This design was run with a modified .lib file in place of the original IHP SG13G2 PDK's. Gate delays, capacitances and power were changed (see the excerpt below), so these are not the results of the original IHP SG13G2. The PDK's .lef, .gds and wire RC files are unchanged.

## config.mk

```make
export PLATFORM = ihp-sg13g2
export DESIGN_NAME = weighted_max_finder
export DESIGN_NICKNAME = d
export VERILOG_FILES = /design/src/rtl/wmf_pkg.sv /design/src/rtl/wmf_sel_node.sv /design/src/rtl/weighted_max_finder.sv
export SDC_FILE = /design/constraint.sdc
export NUM_CORES = 1
export LEC_CHECK = 0
export ABC_AREA = 1
export BUFFER_PORTS_ARGS = -buffer_cell sg13g2_buf_4
export CAP_MARGIN = 20
export CORE_MARGIN = 20
export CORE_UTILIZATION = 30
export CTS_CLUSTER_SIZE = 8
export DETAILED_ROUTE_END_ITERATION = 10
export LIB_FILES = /design/modified/sg13g2_stdcell_typ_1p20V_25C.lib
export PLACE_DENSITY = 0.48
export SETUP_SLACK_MARGIN = 0.3
export SLEW_MARGIN = 5
export SYNTH_ARGS = -nofsm -noshare
export SYNTH_HDL_FRONTEND = slang
export SYNTH_SLANG_ARGS = --single-unit
```

## constraint.sdc

```tcl
create_clock -name clk -period 1.1 [get_ports clk]
set_clock_uncertainty 0.1 [all_clocks]
set_input_delay 0.22 -clock clk [delete_from_list [all_inputs] [get_ports clk]]
set_output_delay 0.22 -clock clk [all_outputs]
set_load 0.01 [all_outputs]
```

## src/rtl/wmf_pkg.sv

```systemverilog
// Shared helpers for the weighted max/min finder: latency math and the node rule.
package wmf_pkg;

    // Widest entry value the node rule handles; narrower values are zero-extended.
    localparam int unsigned MAX_WEIGHT = 32;

    // Ceiling of a/b, used to count pipeline registers along the tree.
    function automatic int unsigned clog2_ceil_div(input int unsigned a, input int unsigned b);
        return (a + b - 1) / b;
    endfunction

    // Number of candidates alive at tree level lvl (odd counts round up).
    function automatic int unsigned level_count(input int unsigned n, input int unsigned lvl);
        return (n + (32'd1 << lvl) - 1) >> lvl;
    endfunction

    // Returns 1 when candidate b (higher index) must replace candidate a.
    // Ties and the neither-qualified case keep a, so the lowest index wins.
    function automatic logic better(input logic                  a_q,
                                    input logic [MAX_WEIGHT-1:0] a_val,
                                    input logic                  b_q,
                                    input logic [MAX_WEIGHT-1:0] b_val,
                                    input logic                  find_min);
        if (!b_q) return 1'b0;
        if (!a_q) return 1'b1;
        return find_min ? (b_val < a_val) : (b_val > a_val);
    endfunction

endpackage

```

## src/rtl/wmf_sel_node.sv

```systemverilog
// Two-candidate select node; candidate layout is {q, val, idx}, left is lower index.
module wmf_sel_node
    import wmf_pkg::*;
#(
    parameter int unsigned  WEIGHT   = 5,
    parameter int unsigned  IDX_W    = 2,
    parameter bit           FIND_MIN = 1'b0,
    localparam int unsigned CW       = 1 + WEIGHT + IDX_W
) (
    input  logic [CW-1:0] left,
    input  logic [CW-1:0] right,
    output logic [CW-1:0] sel_c
);

    logic take_right_c;

    // Apply the node rule and forward the winner unchanged.
    always_comb begin
        take_right_c = better(left[CW-1],  MAX_WEIGHT'(left[IDX_W +: WEIGHT]),
                              right[CW-1], MAX_WEIGHT'(right[IDX_W +: WEIGHT]),
                              FIND_MIN);
        sel_c = take_right_c ? right : left;
    end

endmodule

```

## src/rtl/weighted_max_finder.sv

```systemverilog
// Pipelined arg-max / arg-min over N_CH*WIDTH entries with threshold qualification.
module weighted_max_finder
    import wmf_pkg::*;
#(
    parameter int unsigned WEIGHT    = 5,
    parameter int unsigned WIDTH     = 2,
    parameter int unsigned N_CH      = 2,
    parameter int unsigned REG_EVERY = 1,
    parameter bit          FIND_MIN  = 1'b0,
    parameter int unsigned IDX_W     = $clog2(N_CH * WIDTH),
    parameter int unsigned LEVELS    = $clog2(N_CH * WIDTH),
    parameter int unsigned LATENCY   = 1 + clog2_ceil_div(LEVELS, REG_EVERY)
) (
    input  logic              clk,
    input  logic              reset,
    input  logic              valid_i,
    input  logic [WEIGHT-1:0] thresh_i,
    input  logic [WEIGHT-1:0] data_i [N_CH*WIDTH-1:0],
    output logic              valid_o,
    output logic              found_o,
    output logic [WEIGHT-1:0] best_o,
    output logic [IDX_W-1:0]  best_idx_o
);

    localparam int unsigned N_IN = N_CH * WIDTH;

    typedef struct packed {
        logic              q;
        logic [WEIGHT-1:0] val;
        logic [IDX_W-1:0]  idx;
    } cand_t;

    if (N_IN < 2) begin : g_chk_nin
        $error("weighted_max_finder: N_CH*WIDTH must be at least 2");
    end
    if (REG_EVERY < 1 || REG_EVERY > LEVELS) begin : g_chk_reg
        $error("weighted_max_finder: REG_EVERY must be within 1..LEVELS");
    end
    if (WEIGHT > MAX_WEIGHT) begin : g_chk_w
        $error("weighted_max_finder: WEIGHT exceeds MAX_WEIGHT");
    end

    logic [WEIGHT-1:0] data_q [N_IN];
    logic [WEIGHT-1:0] thresh_q;
    logic              valid_q;

    // Candidate set per tree level; level 0 is built from the input register.
    cand_t cand [LEVELS+1][N_IN];
    logic  vld  [LEVELS+1];

    // Stage 0: capture the input vector, threshold and valid.
    always_ff @(posedge clk) begin
        if (reset) begin
            valid_q  <= 1'b0;
            thresh_q <= '0;
            for (int i = 0; i < N_IN; i++) data_q[i] <= '0;
        end else begin
            valid_q  <= valid_i;
            thresh_q <= thresh_i;
            for (int i = 0; i < N_IN; i++) data_q[i] <= data_i[i];
        end
    end

    assign vld[0] = valid_q;

    for (genvar i = 0; i < N_IN; i++) begin : g_cand
        assign cand[0][i] = '{
            q:   FIND_MIN ? (data_q[i] <= thresh_q) : (data_q[i] >= thresh_q),
            val: data_q[i],
            idx: IDX_W'(i)
        };
    end

    // Comparator tree; a register follows every REG_EVERY levels, except the
    // last level, whose register is the gated output register below.
    for (genvar l = 1; l <= LEVELS; l++) begin : g_lvl
        localparam int unsigned PREV = level_count(N_IN, l - 1);
        localparam int unsigned CNT  = level_count(N_IN, l);
        localparam bit          REG  = (l < LEVELS) && ((l % REG_EVERY) == 0);

        cand_t node_c [CNT];

        for (genvar n = 0; n < CNT; n++) begin : g_node
            if (2 * n + 1 < PREV) begin : g_pair
                wmf_sel_node #(
                    .WEIGHT   (WEIGHT),
                    .IDX_W    (IDX_W),
                    .FIND_MIN (FIND_MIN)
                ) u_sel (
                    .left  (cand[l-1][2*n]),
                    .right (cand[l-1][2*n+1]),
                    .sel_c (node_c[n])
                );
            end else begin : g_pass
                assign node_c[n] = cand[l-1][2*n];
            end
        end

        if (REG) begin : g_reg
            cand_t pipe_q [CNT];
            logic  v_q;

            // Pipeline register between tree segments.
            always_ff @(posedge clk) begin
                if (reset) begin
                    v_q <= 1'b0;
                    for (int i = 0; i < CNT; i++) pipe_q[i] <= '0;
                end else begin
                    v_q <= vld[l-1];
                    for (int i = 0; i < CNT; i++) pipe_q[i] <= node_c[i];
                end
            end

            for (genvar n = 0; n < CNT; n++) begin : g_out
                assign cand[l][n] = pipe_q[n];
            end
            assign vld[l] = v_q;
        end else begin : g_comb
            for (genvar n = 0; n < CNT; n++) begin : g_out
                assign cand[l][n] = node_c[n];
            end
            assign vld[l] = vld[l-1];
        end

        for (genvar n = CNT; n < N_IN; n++) begin : g_unused
            assign cand[l][n] = '0;
        end
    end

    cand_t root_c;
    assign root_c = cand[LEVELS][0];

    // Output register: result fields are zero unless valid and qualified.
    always_ff @(posedge clk) begin
        if (reset) begin
            valid_o    <= 1'b0;
            found_o    <= 1'b0;
            best_o     <= '0;
            best_idx_o <= '0;
        end else begin
            valid_o <= vld[LEVELS];
            found_o <= vld[LEVELS] & root_c.q;
            if (vld[LEVELS] && root_c.q) begin
                best_o     <= root_c.val;
                best_idx_o <= root_c.idx;
            end else begin
                best_o     <= '0;
                best_idx_o <= '0;
            end
        end
    end

endmodule

```

## ihp-sg13g2_excerpts/config.mk

```make
# From ihp-sg13g2/config.mk (excerpt)
# The design's config.mk overrides what is set with ?=.
export DONT_USE_CELLS += \
sg13g2_lgcp_1 \
sg13g2_sighold \
sg13g2_slgcp_1 \
sg13g2_dfrbp_2
export IO_PLACER_V ?= Metal2
export IO_PLACER_H ?= Metal3
export MIN_ROUTING_LAYER    ?= Metal2
export MAX_ROUTING_LAYER    ?= Metal5
```

## ihp-sg13g2_excerpts/tech.lef

```lef
# From ihp-sg13g2/lef/sg13g2_tech.lef (excerpt)
LAYER Metal1
  TYPE ROUTING ;
  DIRECTION HORIZONTAL ;
  PITCH 0.42 ;
  WIDTH 0.16 ;
END Metal1
LAYER Metal2
  TYPE ROUTING ;
  DIRECTION VERTICAL ;
  PITCH 0.48 ;
  WIDTH 0.20 ;
END Metal2
LAYER Metal3
  TYPE ROUTING ;
  DIRECTION HORIZONTAL ;
  PITCH 0.42 ;
  WIDTH 0.20 ;
END Metal3
LAYER Metal4
  TYPE ROUTING ;
  DIRECTION VERTICAL ;
  PITCH 0.48 ;
  WIDTH 0.20 ;
END Metal4
LAYER Metal5
  TYPE ROUTING ;
  DIRECTION HORIZONTAL ;
  PITCH 0.42 ;
  WIDTH 0.20 ;
END Metal5
# From ihp-sg13g2/lef/sg13g2_stdcell.lef (excerpt)
SITE CoreSite
  CLASS CORE ;
  SIZE 0.48 BY 3.78 ;
END CoreSite
```

## ihp-sg13g2_excerpts/setRC.tcl

```tcl
# From ihp-sg13g2/setRC.tcl (excerpt)
# kohm/um and pF/um, for estimates until the routed wires are extracted.
set_layer_rc -layer Metal2 -resistance 2.53519E-03 -capacitance 1.69121E-04
set_layer_rc -layer Metal3 -resistance 1.54329E-03 -capacitance 1.82832E-04
set_layer_rc -layer Metal4 -resistance 6.31424E-04 -capacitance 1.66454E-04
set_layer_rc -layer Metal5 -resistance 6.84051E-04 -capacitance 8.57431E-05
set_wire_rc -signal -resistance 2.07259E-03 -capacitance 1.73072E-04
set_wire_rc -clock -resistance 2.48603E-03 -capacitance 1.44812E-04
```

## ihp-sg13g2_excerpts/modified/cells.lib

```liberty
/* modified .lib (not the original values) */
/* An excerpt, not the whole library; the values are the modified ones that the flow read. Cells:
   for some kinds of gate, the type with the most instances after synthesis of the first run. It
   also covers part of the worst setup path after layout of the first run. Some of that path's arcs
   have their delay table, with only the index points near the path's slews and loads. The other
   tables are samples, cut to their first index points. Other cells, attributes and tables are
   omitted. */
/* /design/modified/sg13g2_stdcell_typ_1p20V_25C.lib (modified) */
library (sg13g2_stdcell_typ_1p20V_25C) {
  delay_model : table_lookup;
  capacitive_load_unit (1,pf);
  leakage_power_unit : "1pW";
  time_unit : "1ns";
  voltage_unit : "1V";
  input_threshold_pct_fall : 50;
  input_threshold_pct_rise : 50;
  nom_voltage : 1.2;
  output_threshold_pct_fall : 50;
  output_threshold_pct_rise : 50;
  slew_lower_threshold_pct_fall : 20;
  slew_lower_threshold_pct_rise : 20;
  slew_upper_threshold_pct_fall : 80;
  slew_upper_threshold_pct_rise : 80;
  power_lut_template (POWER_7x7ds1) {
    variable_1 : input_transition_time;
    variable_2 : total_output_net_capacitance;
  }
  lu_table_template (TIMING_DELAY_7x7ds1) {
    variable_1 : input_net_transition;
    variable_2 : total_output_net_capacitance;
  }
  power_lut_template (passive_POWER_7x1ds1) {
    variable_1 : input_transition_time;
  }
  cell (sg13g2_a21oi_1) {
    area : 9.072;
    cell_leakage_power : 131.649;
    pin (Y) {
      direction : "output";
      function : "!((A1*A2)+B1)";
      max_capacitance : 0.3;
    }
    pin (A1) {
      direction : "input";
      capacitance : 0.00385782;
    }
    pin (A2) {
      direction : "input";
      capacitance : 0.00390335;
    }
    pin (B1) {
      direction : "input";
      capacitance : 0.00368421;
    }
  }
  cell (sg13g2_a21oi_2) {
    area : 14.5152;
    pin (Y) {
      direction : "output";
      function : "!((A1*A2)+B1)";
      max_capacitance : 0.6;
      timing () {
        related_pin : "A2";
        timing_sense : negative_unate;
        timing_type : combinational;
        cell_fall (TIMING_DELAY_7x7ds1) {
          index_1 ("0.0186, 0.0966");
          index_2 ("0.001, 0.0468");
          values ( \
            "0.0362453, 0.122753", \
            "0.0611434, 0.156028" \
          );
        }
      }
    }
    pin (A1) {
      direction : "input";
      capacitance : 0.00744069;
    }
    pin (A2) {
      direction : "input";
      capacitance : 0.00778276;
    }
    pin (B1) {
      direction : "input";
      capacitance : 0.00721934;
    }
  }
  cell (sg13g2_buf_1) {
    area : 7.2576;
    cell_leakage_power : 220.634;
    pin (X) {
      direction : "output";
      function : "A";
      max_capacitance : 0.3;
      timing () {
        related_pin : "A";
        timing_sense : positive_unate;
        timing_type : combinational;
        cell_rise (TIMING_DELAY_7x7ds1) {
          index_1 ("0.0966, 0.174, 0.3294");
          index_2 ("0.001, 0.0234, 0.039");
          values ( \
            "0.0713579, 0.128336, 0.165872", \
            "0.0892577, 0.14687, 0.184335", \
            "0.114301, 0.174325, 0.21172" \
          );
        }
      }
    }
    pin (A) {
      direction : "input";
      capacitance : 0.00271607;
    }
  }
  cell (sg13g2_dfrbpq_1) {
    area : 48.9888;
    cell_leakage_power : 704.512;
    pin (Q) {
      direction : "output";
      function : "IQ";
      max_capacitance : 0.3;
    }
    pin (CLK) {
      direction : "input";
      capacitance : 0.00293586;
      internal_power () {
        rise_power (passive_POWER_7x1ds1) {
          index_1 ("0.0186, 0.0966");
          values ( \
            "0.0111573, 0.0107671" \
          );
        }
      }
    }
    pin (D) {
      direction : "input";
      capacitance : 0.0015048;
    }
    pin (RESET_B) {
      direction : "input";
      capacitance : 0.00539186;
    }
    ff (IQ,IQN) {
      clear : "RESET_B'";
      clocked_on : "CLK";
      next_state : "D";
    }
  }
  cell (sg13g2_dfrbpq_2) {
    area : 50.8032;
    pin (Q) {
      direction : "output";
      function : "IQ";
      max_capacitance : 0.6;
      timing () {
        related_pin : "CLK";
        timing_sense : non_unate;
        timing_type : rising_edge;
        cell_rise (TIMING_DELAY_7x7ds1) {
          index_1 ("0.0186, 0.0966, 0.174");
          index_2 ("0.001, 0.0468");
          values ( \
            "0.189251, 0.270347", \
            "0.231682, 0.312767", \
            "0.260708, 0.341775" \
          );
        }
      }
    }
    pin (CLK) {
      direction : "input";
      capacitance : 0.0029458;
    }
    pin (D) {
      direction : "input";
      capacitance : 0.00150868;
    }
    pin (RESET_B) {
      direction : "input";
      capacitance : 0.00543856;
    }
    ff (IQ,IQN) {
      clear : "RESET_B'";
      clocked_on : "CLK";
      next_state : "D";
    }
  }
  cell (sg13g2_inv_1) {
    area : 5.4432;
    cell_leakage_power : 80.0141;
    pin (Y) {
      direction : "output";
      function : "!(A)";
      max_capacitance : 0.3;
      timing () {
        related_pin : "A";
        timing_sense : negative_unate;
        timing_type : combinational;
        cell_fall (TIMING_DELAY_7x7ds1) {
          index_1 ("0.0186, 0.0966");
          index_2 ("0.001, 0.0234, 0.039");
          values ( \
            "0.0127256, 0.0461748, 0.0682291", \
            "0.0253979, 0.075424, 0.0995085" \
          );
        }
      }
      internal_power () {
        related_pin : "A";
        rise_power (POWER_7x7ds1) {
          index_1 ("0.0186, 0.0966, 0.174");
          index_2 ("0.001, 0.0234, 0.039");
          values ( \
            "0.00165502, 0.00212826, 0.00212175", \
            "0.00165453, 0.00186483, 0.00194839", \
            "0.00185453, 0.00180411, 0.00185459" \
          );
        }
      }
    }
    pin (A) {
      direction : "input";
      capacitance : 0.00266673;
    }
  }
  cell (sg13g2_nor2_1) {
    area : 7.2576;
    cell_leakage_power : 134.336;
    pin (Y) {
      direction : "output";
      function : "!(A+B)";
      max_capacitance : 0.3;
      timing () {
        related_pin : "B";
        timing_sense : negative_unate;
        timing_type : combinational;
        cell_rise (TIMING_DELAY_7x7ds1) {
          index_1 ("0.0186, 0.0966");
          index_2 ("0.001, 0.0234, 0.039");
          values ( \
            "0.0241017, 0.114161, 0.175424", \
            "0.0396564, 0.138168, 0.199499" \
          );
        }
      }
      internal_power () {
        related_pin : "B";
        rise_power (POWER_7x7ds1) {
          index_1 ("0.0186, 0.0966");
          index_2 ("0.001, 0.0234, 0.039");
          values ( \
            "0.00212556, 0.00252312, 0.00252551", \
            "0.00204618, 0.0022821, 0.0023159" \
          );
        }
      }
    }
    pin (A) {
      direction : "input";
      capacitance : 0.00276702;
    }
    pin (B) {
      direction : "input";
      capacitance : 0.00265634;
    }
  }
  cell (sg13g2_nor2_2) {
    area : 10.8864;
    pin (Y) {
      direction : "output";
      function : "!(A+B)";
      max_capacitance : 0.3;
      timing () {
        related_pin : "B";
        timing_sense : negative_unate;
        timing_type : combinational;
        cell_rise (TIMING_DELAY_7x7ds1) {
          index_1 ("0.0186, 0.0966");
          index_2 ("0.001, 0.0234, 0.039");
          values ( \
            "0.0211214, 0.0675357, 0.098583", \
            "0.0350777, 0.0906046, 0.122349" \
          );
        }
      }
    }
    pin (A) {
      direction : "input";
      capacitance : 0.00528102;
    }
    pin (B) {
      direction : "input";
      capacitance : 0.00509993;
    }
  }
  cell (sg13g2_nor2b_2) {
    area : 12.7008;
    pin (Y) {
      direction : "output";
      function : "!(A+!B_N)";
      max_capacitance : 0.6;
      timing () {
        related_pin : "A";
        timing_sense : negative_unate;
        timing_type : combinational;
        cell_rise (TIMING_DELAY_7x7ds1) {
          index_1 ("0.0186, 0.0966");
          index_2 ("0.001, 0.0468, 0.078");
          values ( \
            "0.0208909, 0.113504, 0.174823", \
            "0.0348876, 0.137525, 0.198939" \
          );
        }
      }
    }
    pin (A) {
      direction : "input";
      capacitance : 0.0051612;
    }
    pin (B_N) {
      direction : "input";
      capacitance : 0.00243923;
    }
  }
  cell (sg13g2_o21ai_1) {
    area : 9.072;
    cell_leakage_power : 155.767;
    pin (Y) {
      direction : "output";
      function : "!((A1+A2)*B1)";
      max_capacitance : 0.3;
      timing () {
        related_pin : "A1";
        timing_sense : negative_unate;
        timing_type : combinational;
        cell_rise (TIMING_DELAY_7x7ds1) {
          index_1 ("0.0186, 0.0966");
          index_2 ("0.001, 0.0234");
          values ( \
            "0.051468, 0.172193", \
            "0.0734182, 0.197145" \
          );
        }
      }
    }
    pin (A1) {
      direction : "input";
      capacitance : 0.00316926;
    }
    pin (A2) {
      direction : "input";
      capacitance : 0.00314016;
    }
    pin (B1) {
      direction : "input";
      capacitance : 0.00301705;
    }
  }
  cell (sg13g2_tiehi) {
    area : 7.2576;
    cell_leakage_power : 93.4864;
    pin (L_HI) {
      direction : "output";
      function : "1";
    }
  }
}
```

# results with the modified .lib
; ---- The excerpt's cells in the synthesized netlist of the first run
[synth_cells_by_type]
columns = lib_cell, count, area_um2
row1 = nor2_1, 72, 522.5
row2 = dfrbpq_1, 51, 2498.4
row3 = inv_1, 28, 152.4
row4 = nor2b_2, 12, 152.4
row5 = nor2_2, 8, 87.1
row6 = a21oi_1, 8, 72.6
row7 = buf_1, 5, 36.3
row8 = o21ai_1, 1, 9.1
row9 = tiehi, 1, 7.3
row10 = types not in the excerpt (7), 97, 908.8
row11 = all cells, 283, 4446.9

; ---- Slew, load and delay along the final worst setup path of the first run
; Extracted parasitics: loads include the wires, and delays are computed at the effective capacitance, not at the whole load.
[layout_path_start]
path_kind = register to register
launch_clock_arrival_ns = 0.2047
[layout_path_arcs]
columns = lib_cell, arc, edges, wire_delay_in_ns, input_transition_ns, output_load_pF, arc_delay_ns
row1 = dfrbpq_2, CLK to Q, rise to rise, 0.0000, 0.0433, 0.0394, 0.2704
row2 = nor2_1, A to Y, rise to fall, 0.0005, 0.1016, 0.0031, 0.0402
row3 = nor2_1, B to Y, fall to rise, 0.0000, 0.0246, 0.0033, 0.0346
row4 = inv_1, A to Y, rise to fall, 0.0000, 0.0310, 0.0067, 0.0240
row5 = nor2_2, B to Y, fall to rise, 0.0001, 0.0182, 0.0066, 0.0326
row6 = nor2b_2, A to Y, rise to fall, 0.0000, 0.0295, 0.0059, 0.0198
row7 = nor2b_2, A to Y, fall to rise, 0.0001, 0.0181, 0.0067, 0.0322
row8 = nor2b_2, A to Y, rise to fall, 0.0001, 0.0306, 0.0066, 0.0206
row9 = nor2b_2, A to Y, fall to rise, 0.0001, 0.0193, 0.0391, 0.0977
row10 = buf_1, A to X, rise to rise, 0.0005, 0.1179, 0.0089, 0.0964
row11 = a21oi_2, A2 to Y, rise to fall, 0.0001, 0.0409, 0.0023, 0.0459
[layout_path_end]
arrival_ns = 0.9206
t_required_ns = 1.0755
setup_slack_ns = 0.1549

# results with the modified .lib
==> impl_metrics.json, run 1 <==
{
  "status": "complete, no violations",
  "max_cap_viol_count": 0,
  "path_cells": "nor2_1 -> nor2_1 -> inv_1 -> nor2_2 -> nor2b_2 -> nor2b_2 -> nor2b_2 -> nor2b_2 -> buf_1 -> a21oi_2",
  "netSwitchingFraction_pct": 19.1,
  "critPathCaptureType": "flop",
  "internal_portion_of_total_power_mw": 3.20,
  "htreeDepth": 3,
  "regToRegEndpoint": "g_lvl[1].g_reg.pipe_q[0][15]",
  "first_global_vias": 1919,
  "rsz0062_at_grt": "yes",
  "clock_tree.root_cell": "sg13g2_buf_4",
  "chipWidth_um": 162,
  "place_ws_ps": 150,
  "power.net_switching_mw": 0.756,
  "critical-path-slowest-cell": "sg13g2_dfrbpq_2",
  "drc_violation_total_after_the_first_tritonroute_iteration": 89,
  "whs_ps": 30.2,
  "min_period_over_period_pct": 85.9,
  "ys_seq_area_share_pct": 56.2,
  "critical_path_peak_fanout": 8,
  "wl_metal2_um": 4180,
  "die_h_um": 162,
  "hold_viol_final": 0,
  "portBuffers": 36,
  "n_tap_cell": 0,
  "cts_tree": "done",
  "worst_r2r_startpoint": "thresh_q[1]",
  "num_vias": 1909,
  "syn2layout_area_growth_pct": 34.5,
  "grt_use_total_pct": 4.00,
  "report.final.slew_viol_count": 0,
  "finish.cell_count_without_fillers": 410,
  "cellLeakagePower_nw": 872,
  "worst-path-buf-inv": 2,
  "netlist-cell-type-count": 16,
  "clock_latency_ps": 210,
  "metal3WireLength_um": 3010,
  "design.final.nets": 433,
  "nFillCells": 913,
  "placementRows": 31,
  "crit_cells": 10,
  "post-route-drc-count": 0,
  "critical-path-top-cell-by-count": "sg13g2_nor2b_2",
  "first_pass_iters": 4,
  "netlist_instances": 283,
  "grt_overflow": 0,
  "fp.coreArea_um2": 14200,
  "syn-mean-instance-area_um2": 15.7,
  "most_frequent_standard_cell_in_the_layout_excluding_fill_and_tap_cells": "sg13g2_tiehi",
  "number_of_max_fanout_violations_in_the_final_report": 0,
  "post-route-cell-area_um2": 5980,
  "critical_path_class": "reg2reg",
  "crit_family": "flip-flops",
  "dp.final_hpwl_um": 5570,
  "ant_nets": 0,
  "worst_ir_drop_vdd_mv": 12.9,
  "wire_per_inst_um": 17.9,
  "r2r_setup_slack_ps": 150,
  "cp.arrival_ps": 920,
  "start_util_pct": 31.3,
  "gpl.final_weighted_congestion": 0.491,
  "post_route_cells_drive_above_1_share_pct": 39.3,
  "layout_common_cells": "sg13g2_tiehi, sg13g2_buf_4, sg13g2_nor2_1",
  "setup_tns_ps": 0,
  "timing.critical_path.from": "thresh_q[1]",
  "total_die_area_um2": 26200,
  "wirelength_routed_um": 7320,
  "wl_metal4_um": 124,
  "grt_start_max_net_pins": 9,
  "diodes": 0,
  "placedInstanceArea_um2": 5370,
  "achievable-frequency_mhz": 1060,
  "number_of_buffers_inserted_during_clock_tree_synthesis": 9,
  "worst_hold_path_type": "in2reg",
  "worst-slew-pin-transition_ps": 160,
  "syn-cell-area_um2": 4450,
  "cts_max_path_buffers": 2,
  "timing.final.setup_violations": 0,
  "worst_setup_hold_path_clk_slew_ps": 50,
  "delay_of_the_slowest_cell_on_the_worst_path_ps": 270,
  "yosys_warnings": 1,
  "post-route-worst-setup-slack_ps": 155,
  "route.detailed.vias_per_inst": 4.66,
  "multi_input_comb_area_um2": 1870,
  "regArea_um2": 2530,
  "worstPathRequired_ps": 1080,
  "fin_crit_ps": 945,
  "antenna_violations_before_repair": 0,
  "clock_sink_count": 51,
  "place.detailed.instances": 372,
  "power.density_nw_per_um2": 662,
  "critical_path.endpoint": "g_lvl[1].g_reg.pipe_q[0][15]",
  "ys_seq_elements": 51,
  "grt_pass1_wl_um": 11800,
  "ioPinCount": 37,
  "timing.max_slew.rel_slack_pct": 93.6,
  "share_clk_of_total_power_pct": 18.1,
  "p_comb_share_pct": 12.9,
  "rr_worst_depth": 10,
  "worstSetupStartpointType": "flop",
  "seq_power_share_pct": 69.0
}
[worst min-delay path by stage]
stage	start	endpoint	slack, ps	cells past startpoint
2_1_floorplan	g_lvl[1].g_reg.pipe_q[0][9]	best_idx_o[1]	150	2
3_3_place_gp	valid_q	g_lvl[1].g_reg.v_q	150	1
3_5_place_dp	valid_q	g_lvl[1].g_reg.v_q	150	1
4_1_cts	data_i[17]	data_q[3][2]	20	2
5_1_grt	data_i[13]	data_q[2][3]	0.03	2
6_report	data_i[17]	data_q[3][2]	30	2
[metal layers]
metal	global-route usage (%)	share of wire, %
Metal2	10.5	57
Metal5	0	0.027
Metal3	6.07	41
Metal4	0	1.7
[power groups by stage]
stage	registers (mW)	logic [mW]	clock network, mW
2_1_floorplan	2.73	0.307	0
3_3_place_gp	2.75	0.403	0
3_5_place_dp	2.75	0.407	0
4_1_cts	2.73	0.472	0.762
5_1_grt	2.74	0.568	0.837
6_report	2.73	0.512	0.717
[kinds of logic after synthesis]
group / Yosys count / synth area share [%]
simple gates: 170 / 33.9
flops: 51 / 56.2
buf+inv: 46 / 6.45
compound gates: 15 / 3.30
other cells: 1 / 0.163
[Yosys cell counts]
library cell / n / area share (%)
sg13g2_tiehi: 1 / 0.16
sg13g2_nor2b_1: 41 / 8.4
sg13g2_nor2_1: 72 / 12
sg13g2_nor2_2: 8 / 2.0
sg13g2_a22oi_1: 6 / 1.5
sg13g2_nor4_1: 1 / 0.24
sg13g2_inv_1: 28 / 3.4
sg13g2_nor3_1: 31 / 6.3
sg13g2_dfrbpq_1: 51 / 56
sg13g2_o21ai_1: 1 / 0.20
sg13g2_a21oi_1: 8 / 1.6
sg13g2_nor3_2: 5 / 1.8
sg13g2_nor2b_2: 12 / 3.4
sg13g2_inv_2: 12 / 2.0
sg13g2_buf_1: 5 / 0.82
sg13g2_inv_4: 1 / 0.24
[flip-flops by register name (all words and copies together) (netlist names)]
| name | count |
|---|---|
| best_o | 5 |
| thresh_q | 5 |
| valid_o | 1 |
| found_o | 1 |
| g_lvl.g_reg.v_q | 1 |
| valid_q | 1 |
| best_idx_o | 2 |
| data_q | 20 |
| g_lvl.g_reg.pipe_q | 15 |
[per-stage QoR]
step           power [mW]  util [%]
6_report             3.96      42.0
3_3_place_gp         3.15      37.8
2_1_floorplan        3.03         -
4_1_cts              3.97      40.9
5_1_grt              4.14      42.0
3_5_place_dp         3.16      37.8
[cell type report]
type | count | share of cell area [%]
sequential | 51 | 42.3
multi-input combinational | 185 | 31.2
timing repair buffer | 66 | 12.8
tie | 51 | 6.19
inverter | 41 | 4.37
clock buffer | 14 | 2.94
clock inverter | 2 | 0.182
[timing repair]
action	CTS	global route
setup endpoints to repair	30	31
hold endpoints to repair	0	0
hold buffers	0	0
gates resized for setup	43	20
pin swaps	12	16
setup buffers	15	7
cloned	0	0
Power figures use the tool's default switching activity.
==> inputs of run 2 (changes only) <==
BUFFER_PORTS_ARGS = unset   (was -buffer_cell sg13g2_buf_4)
DONT_BUFFER_PORTS = 1   (was unset)
PLACE_DENSITY = 0.44   (was 0.48)
SYNTH_HIERARCHICAL = 1   (was unset)
# results with the modified .lib
==> impl_metrics.json, run 2 <==
{
  "design.final.nets": 498,
  "drc_violation_total_after_the_first_tritonroute_iteration": 50,
  "cp.arrival_ps": 1070,
  "placedInstanceArea_um2": 5600,
  "max_cap_viol_count": 0,
  "post_route_cells_drive_above_1_share_pct": 22.8,
  "netSwitchingFraction_pct": 18.7,
  "layout_common_cells": "sg13g2_nor2b_1, sg13g2_nor2_1, sg13g2_tiehi",
  "internal_portion_of_total_power_mw": 3.34,
  "total_die_area_um2": 29300,
  "gpl.final_weighted_congestion": 0.494,
  "failed_checks": "hold timing",
  "most_frequent_standard_cell_in_the_layout_excluding_fill_and_tap_cells": "sg13g2_nor2b_1",
  "rsz0062_at_grt": "yes",
  "grt_overflow": 0,
  "yosys_warnings": 6,
  "syn-cell-area_um2": 5160,
  "syn-mean-instance-area_um2": 14.2,
  "cts_tree": "done",
  "status": "finished with violations",
  "share_clk_of_total_power_pct": 17.6,
  "fp.coreArea_um2": 16300,
  "post-route-cell-area_um2": 6360,
  "largestRegisters": "data_q x20, g_lvl.g_reg.pipe_q x16",
  "wirelength_routed_um": 8020,
  "antenna_violations_before_repair": 0,
  "first_global_vias": 2242,
  "critical_path_class": "reg2reg",
  "clock_latency_ps": 210,
  "whs_ps": -40.4,
  "timing.max_slew.rel_slack_pct": 95.4,
  "ant_nets": 0,
  "critPathCaptureType": "flop",
  "report.final.slew_viol_count": 0,
  "ys_seq_area_share_pct": 49.4,
  "post-route-drc-count": 0,
  "postCtsHoldBufs": 27,
  "post-synth-top-area-cell": "sg13g2_dfrbpq_1",
  "wire_per_inst_um": 16.9,
  "most_frequently_used_cell_type_in_the_post_synthesis_netlist": "sg13g2_nor2b_1",
  "largest_register_ff_count": 20,
  "syn2layout_area_growth_pct": 23.2,
  "chipWidth_um": 171,
  "grt_pass1_wl_um": 13100,
  "hold_viol_final": 39,
  "worst_ir_drop_vdd_mv": 5.11,
  "start_util_pct": 31.7,
  "number_of_buffers_inserted_during_clock_tree_synthesis": 9,
  "placementRows": 33,
  "diodes": 0,
  "first_pass_iters": 4,
  "power.net_switching_mw": 0.769,
  "dominant_cells_by_area_after_synthesis": "sg13g2_dfrbpq_1, sg13g2_nor2b_1, sg13g2_nor2_1",
  "num_vias": 2097,
  "clock_sink_count": 52,
  "largest_register": "data_q",
  "ys_seq_elements": 52,
  "achievable-frequency_mhz": 925,
  "number_of_max_fanout_violations_in_the_final_report": 0,
  "grt_use_total_pct": 4.00,
  "die_h_um": 171,
  "timing.final.setup_violations": 0,
  "portBuffers": 0,
  "synthFlopType": "sg13g2_dfrbpq_1",
  "grt_start_max_net_pins": 46,
  "worst-slew-pin-transition_ps": 116,
  "worst_hold_path_type": "in2reg",
  "worstSetupStartpointType": "flop",
  "worst_setup_hold_path_clk_slew_ps": 50,
  "min_period_over_period_pct": 98.3,
  "synth_top_cells_by_count": "sg13g2_nor2b_1, sg13g2_nor2_1, sg13g2_dfrbpq_1",
  "synth_top_cell_area_share_pct": 49.4,
  "power.density_nw_per_um2": 646,
  "critical_path_peak_fanout": 7,
  "worstPathRequired_ps": 1090,
  "p_comb_share_pct": 14.5,
  "htreeDepth": 3,
  "clock_tree.root_cell": "sg13g2_buf_4",
  "nFillCells": 1083,
  "seq_power_share_pct": 67.9,
  "setup_tns_ps": 0,
  "dp.final_hpwl_um": 6080,
  "cellLeakagePower_nw": 1030,
  "fin_crit_ps": 1080,
  "netlist-cell-type-count": 14,
  "route.detailed.vias_per_inst": 4.42,
  "netlist_instances": 362,
  "cts_max_path_buffers": 2,
  "ioPinCount": 37,
  "n_tap_cell": 0
}
==> run 2: changes by cell type in the layout (fill, tap and decap cells not counted), moves of 9 or more <==
cell / delta
sg13g2_nor2_2: -10
sg13g2_nor2_1: +27
sg13g2_dlygate4sd3_1: +27
sg13g2_nor2b_1: +56
sg13g2_nor3_2: -12
sg13g2_buf_1: -9
sg13g2_inv_1: +17
sg13g2_buf_4: -36
==> run 2: critical path: stages, from the launching register on <==
cell             delay [ps]
sg13g2_dfrbpq_2         250
sg13g2_inv_4             30
sg13g2_nor2_2            20
sg13g2_nor2_2            40
sg13g2_inv_2             20
sg13g2_nor2_2            40
sg13g2_nor2b_2           20
sg13g2_nor2b_2           40
sg13g2_nor2b_2           20
sg13g2_inv_2             20
sg13g2_nor2b_2           60
sg13g2_nor2b_2           70
sg13g2_inv_2             20
sg13g2_nor2_2            80
sg13g2_nor2b_2           60
sg13g2_nor2b_1           40
sg13g2_nor2_1            20
sg13g2_nor2b_2           50
==> run 2: cell families after synthesis <==
| group | after synthesis | synth area share (%) |
|---|---|---|
| AND/OR/NAND/NOR | 235 | 41.1 |
| AO/OA/AOI/OAI | 4 | 0.703 |
| flip-flops | 52 | 49.4 |
| buffers and inverters | 69 | 8.55 |
| other | 2 | 0.281 |
==> run 2: power by group through the flow <==
| stage | logic (mW) | registers (mW) | clock network [mW] |
|---|---|---|---|
| after floorplan | 0.464 | 2.79 | 0 |
| after global placement | 0.523 | 2.81 | 0 |
| after detailed placement | 0.524 | 2.81 | 0 |
| after CTS | 0.586 | 2.79 | 0.786 |
| after global routing | 0.671 | 2.79 | 0.853 |
| final | 0.594 | 2.79 | 0.724 |
==> run 2: repair_timing <==
item | CTS | global route
pin swaps | 16 | 8
setup endpoints to repair | 22 | 26
gates resized for setup | 18 | 11
endpoints found under the hold margin | 45 | 39
setup buffers | 7 | 3
==> run 2: cell type report <==
cell class              count  area (um2)  share of cell area [%]
clock buffers              13         167                    2.63
clock inverters             2        10.9                   0.171
inverters                  65         412                    6.48
multi-input cells         239        2190                    34.4
flip-flops and latches     52        2590                    40.7
tie cells                  60         435                    6.85
repair buffers             43         557                    8.76
==> run 2: per-stage QoR <==
stage / power [mW] / instances / util, % / setup slack (ps)
final: 4.11 / 474 / 39.0 / 19.1
after global routing: 4.32 / 474 / 39.0 / -82.5
after CTS: 4.16 / 471 / 38.7 / -10.5
after detailed placement: 3.34 / 422 / 34.4 / -76.3
after global placement: 3.34 / 422 / 34.4 / -74.2
after floorplan: 3.25 / 420 / - / 125
==> run 2: layer usage <==
| metal | part of all wire [%] | up-vias | routed length, um | GRT usage [%] |
|---|---|---|---|---|
| Metal5 | 0 | - | 0 | 0 |
| Metal4 | 1.4 | 0 | 109 | 0 |
| Metal3 | 42 | 11 | 3380 | 6.36 |
| Metal2 | 57 | 826 | 4530 | 10.0 |
| Metal1 | - | 1260 | - | - |
==> run 2: worst paths after layout <==
| check | slack (ps) | start | cells after the start | to |
|---|---|---|---|---|
| max | 20 | thresh_q[2] | 17 | g_lvl[1].g_reg.pipe_q[0][10] |
| min | -40 | reset | 1 | g_lvl[1].g_reg.pipe_q[0][3] |
| max reg2reg | 20 | thresh_q[2] | 17 | g_lvl[1].g_reg.pipe_q[0][10] |
| min reg2reg | 170 | g_lvl[1].g_reg.v_q | 2 | valid_o |
==> inputs of run 3 (changes only) <==
==> constraint.sdc (replaced) <==
create_clock -name clk -period 1.1 [get_ports clk]
set_clock_uncertainty 0.1 [all_clocks]
set_input_delay 0.165 -clock clk [delete_from_list [all_inputs] [get_ports clk]]
set_output_delay 0.165 -clock clk [all_outputs]
set_load 0.01 [all_outputs]
# results with the modified .lib
==> impl_metrics.json, run 3 (synthesis gave the netlist of run 2 again) <==
{
  "wl_metal4_um": 109,
  "die_h_um": 171,
  "timing.max_slew.rel_slack_pct": 95.3,
  "critical_path_peak_fanout": 7,
  "chipWidth_um": 171,
  "first_global_vias": 2237,
  "portBuffers": 0,
  "whs_endpoint": "g_lvl[1].g_reg.pipe_q[0][3]",
  "grt_start_max_net_pins": 46,
  "ant_nets": 0,
  "wire_per_inst_um": 16.9,
  "post-route-worst-setup-slack_ps": 19.3,
  "place.detailed.instances": 422,
  "ioPinCount": 37,
  "finish.cell_count_without_fillers": 474,
  "placementRows": 33,
  "syn2layout_area_growth_pct": 23.1,
  "gpl.final_weighted_congestion": 0.494,
  "htreeDepth": 3,
  "worstPathRequired_ps": 1090,
  "r2r_setup_slack_ps": 20,
  "post-route-drc-count": 0,
  "grt_pass1_wl_um": 13100,
  "worst-slew-pin-transition_ps": 119,
  "total_die_area_um2": 29300,
  "timing.hold.worst.start": "reset",
  "failed_checks": "hold timing",
  "largest_register_ff_count": 20,
  "achievable-frequency_mhz": 925,
  "rr_worst_depth": 17,
  "start_util_pct": 31.7,
  "whs_path_depth": 1,
  "clock_sink_count": 52,
  "clock_latency_ps": 210,
  "max_cap_viol_count": 0,
  "route.detailed.vias_per_inst": 4.42,
  "highest_layer": "Metal4",
  "design.final.nets": 498,
  "cellLeakagePower_nw": 1030,
  "metal3WireLength_um": 3380,
  "wirelength_routed_um": 8020,
  "post-route-cell-area_um2": 6350,
  "wl_metal2_um": 4520,
  "dp.final_hpwl_um": 6080,
  "rsz0062_at_grt": "yes",
  "place_ws_ps": -76.3,
  "power.density_nw_per_um2": 647,
  "worst_ir_drop_vdd_mv": 5.11,
  "post_route_cells_drive_above_1_share_pct": 21.9,
  "worst_setup_hold_path_clk_slew_ps": 50,
  "n_tap_cell": 0,
  "regToRegEndpoint": "g_lvl[1].g_reg.pipe_q[0][10]",
  "diodes": 0,
  "drc_violation_total_after_the_first_tritonroute_iteration": 45,
  "cp.arrival_ps": 1070,
  "placedInstanceArea_um2": 5600,
  "number_of_buffers_inserted_during_clock_tree_synthesis": 9,
  "timing.final.setup_violations": 0,
  "largestRegisters": "data_q x20, g_lvl.g_reg.pipe_q x16",
  "worst_r2r_startpoint": "thresh_q[2]",
  "layout_common_cells": "sg13g2_nor2b_1, sg13g2_nor2_1, sg13g2_tiehi",
  "antenna_violations_before_repair": 0,
  "fin_crit_ps": 1080,
  "min_period_over_period_pct": 98.2,
  "fp.coreArea_um2": 16300,
  "cts_tree": "done",
  "hold_viol_final": 46,
  "worst_hold_path_type": "in2reg",
  "number_of_max_fanout_violations_in_the_final_report": 0,
  "worstSetupStartpointType": "flop",
  "cts_max_path_buffers": 2,
  "critPathCaptureType": "flop",
  "largest_register": "data_q",
  "grt_overflow": 0,
  "num_vias": 2096,
  "clock_tree.root_cell": "sg13g2_buf_4",
  "timing.critical_path.from": "thresh_q[2]",
  "postCtsHoldBufs": 27,
  "nFillCells": 1084,
  "most_frequent_standard_cell_in_the_layout_excluding_fill_and_tap_cells": "sg13g2_nor2b_1",
  "critical_path_class": "reg2reg",
  "first_pass_iters": 4,
  "status": "finished with violations",
  "finalPower_mw": 4.10,
  "report.final.slew_viol_count": 0,
  "whs_ps": -95.5,
  "grt_use_total_pct": 4.00
}
## run 3: cell count changes in the layout (fill, tap and decap cells not counted)
cell and change:
sg13g2_dfrbpq_1 +4, sg13g2_dfrbpq_2 -4
## run 3: worst max-delay path by stage
| stage | to | slack, ps |
|---|---|---|
| finish | g_lvl[1].g_reg.pipe_q[0][10] | 20 |
| global route | g_lvl[1].g_reg.pipe_q[0][10] | -80 |
| CTS | g_lvl[1].g_reg.pipe_q[0][12] | -10 |
| detailed placement | g_lvl[1].g_reg.pipe_q[0][12] | -80 |
| global placement | g_lvl[1].g_reg.pipe_q[0][13] | -70 |
| floorplan | g_lvl[1].g_reg.pipe_q[0][10] | 120 |
## run 3: critical path, cell delays in order, from the launching register on
cell and delay, ps:
sg13g2_dfrbpq_2 250, sg13g2_inv_4 30, sg13g2_nor2_2 20, sg13g2_nor2_2 40, sg13g2_inv_2 20, sg13g2_nor2_2 40, sg13g2_nor2b_2 20, sg13g2_nor2b_2 40
sg13g2_nor2b_2 20, sg13g2_inv_2 20, sg13g2_nor2b_2 60, sg13g2_nor2b_2 70, sg13g2_inv_2 20, sg13g2_nor2_2 80, sg13g2_nor2b_2 60, sg13g2_nor2b_1 40
sg13g2_nor2_1 20, sg13g2_nor2b_2 50
## run 3: metrics by stage
stage / utilization, % / hold slack (ps) / TNS, ps
detailed placement: 34.4 / 132 / -433
global route: 39.0 / -107 / -832
global placement: 34.4 / 133 / -433
floorplan: - / 116 / 0
CTS: 38.7 / -102 / -41.7
finish: 39.0 / -95.5 / 0
## run 3: repair_timing
action / CTS / global route
resized for setup: 18 / 7
hold endpoints to repair: 52 / 46
endpoints found under the setup margin: 22 / 22
pin swaps: 16 / 8
setup buffers: 7 / 3
## run 3: power breakdown
part	internal [mW]	switching, mW
clock network	0.274	0.449
logic	0.333	0.261
registers	2.73	0.0585
total	3.34	0.769
## run 3: layout make-up
cell class	count	area (um2)	area share, %
Multi-Input combinational cell	239	2190	34.5
Clock inverter	2	10.9	0.171
Clock buffer	13	167	2.63
Timing Repair Buffer	43	557	8.77
Sequential cell	52	2580	40.6
Inverter	65	412	6.49
Tie cell	60	435	6.86
## run 3: per-layer routing
layer / track usage, % / up-vias
Metal1: - / 1260
Metal2: 10.1 / 825
Metal5: 0 / -
Metal3: 6.33 / 11
Metal4: 0 / 0
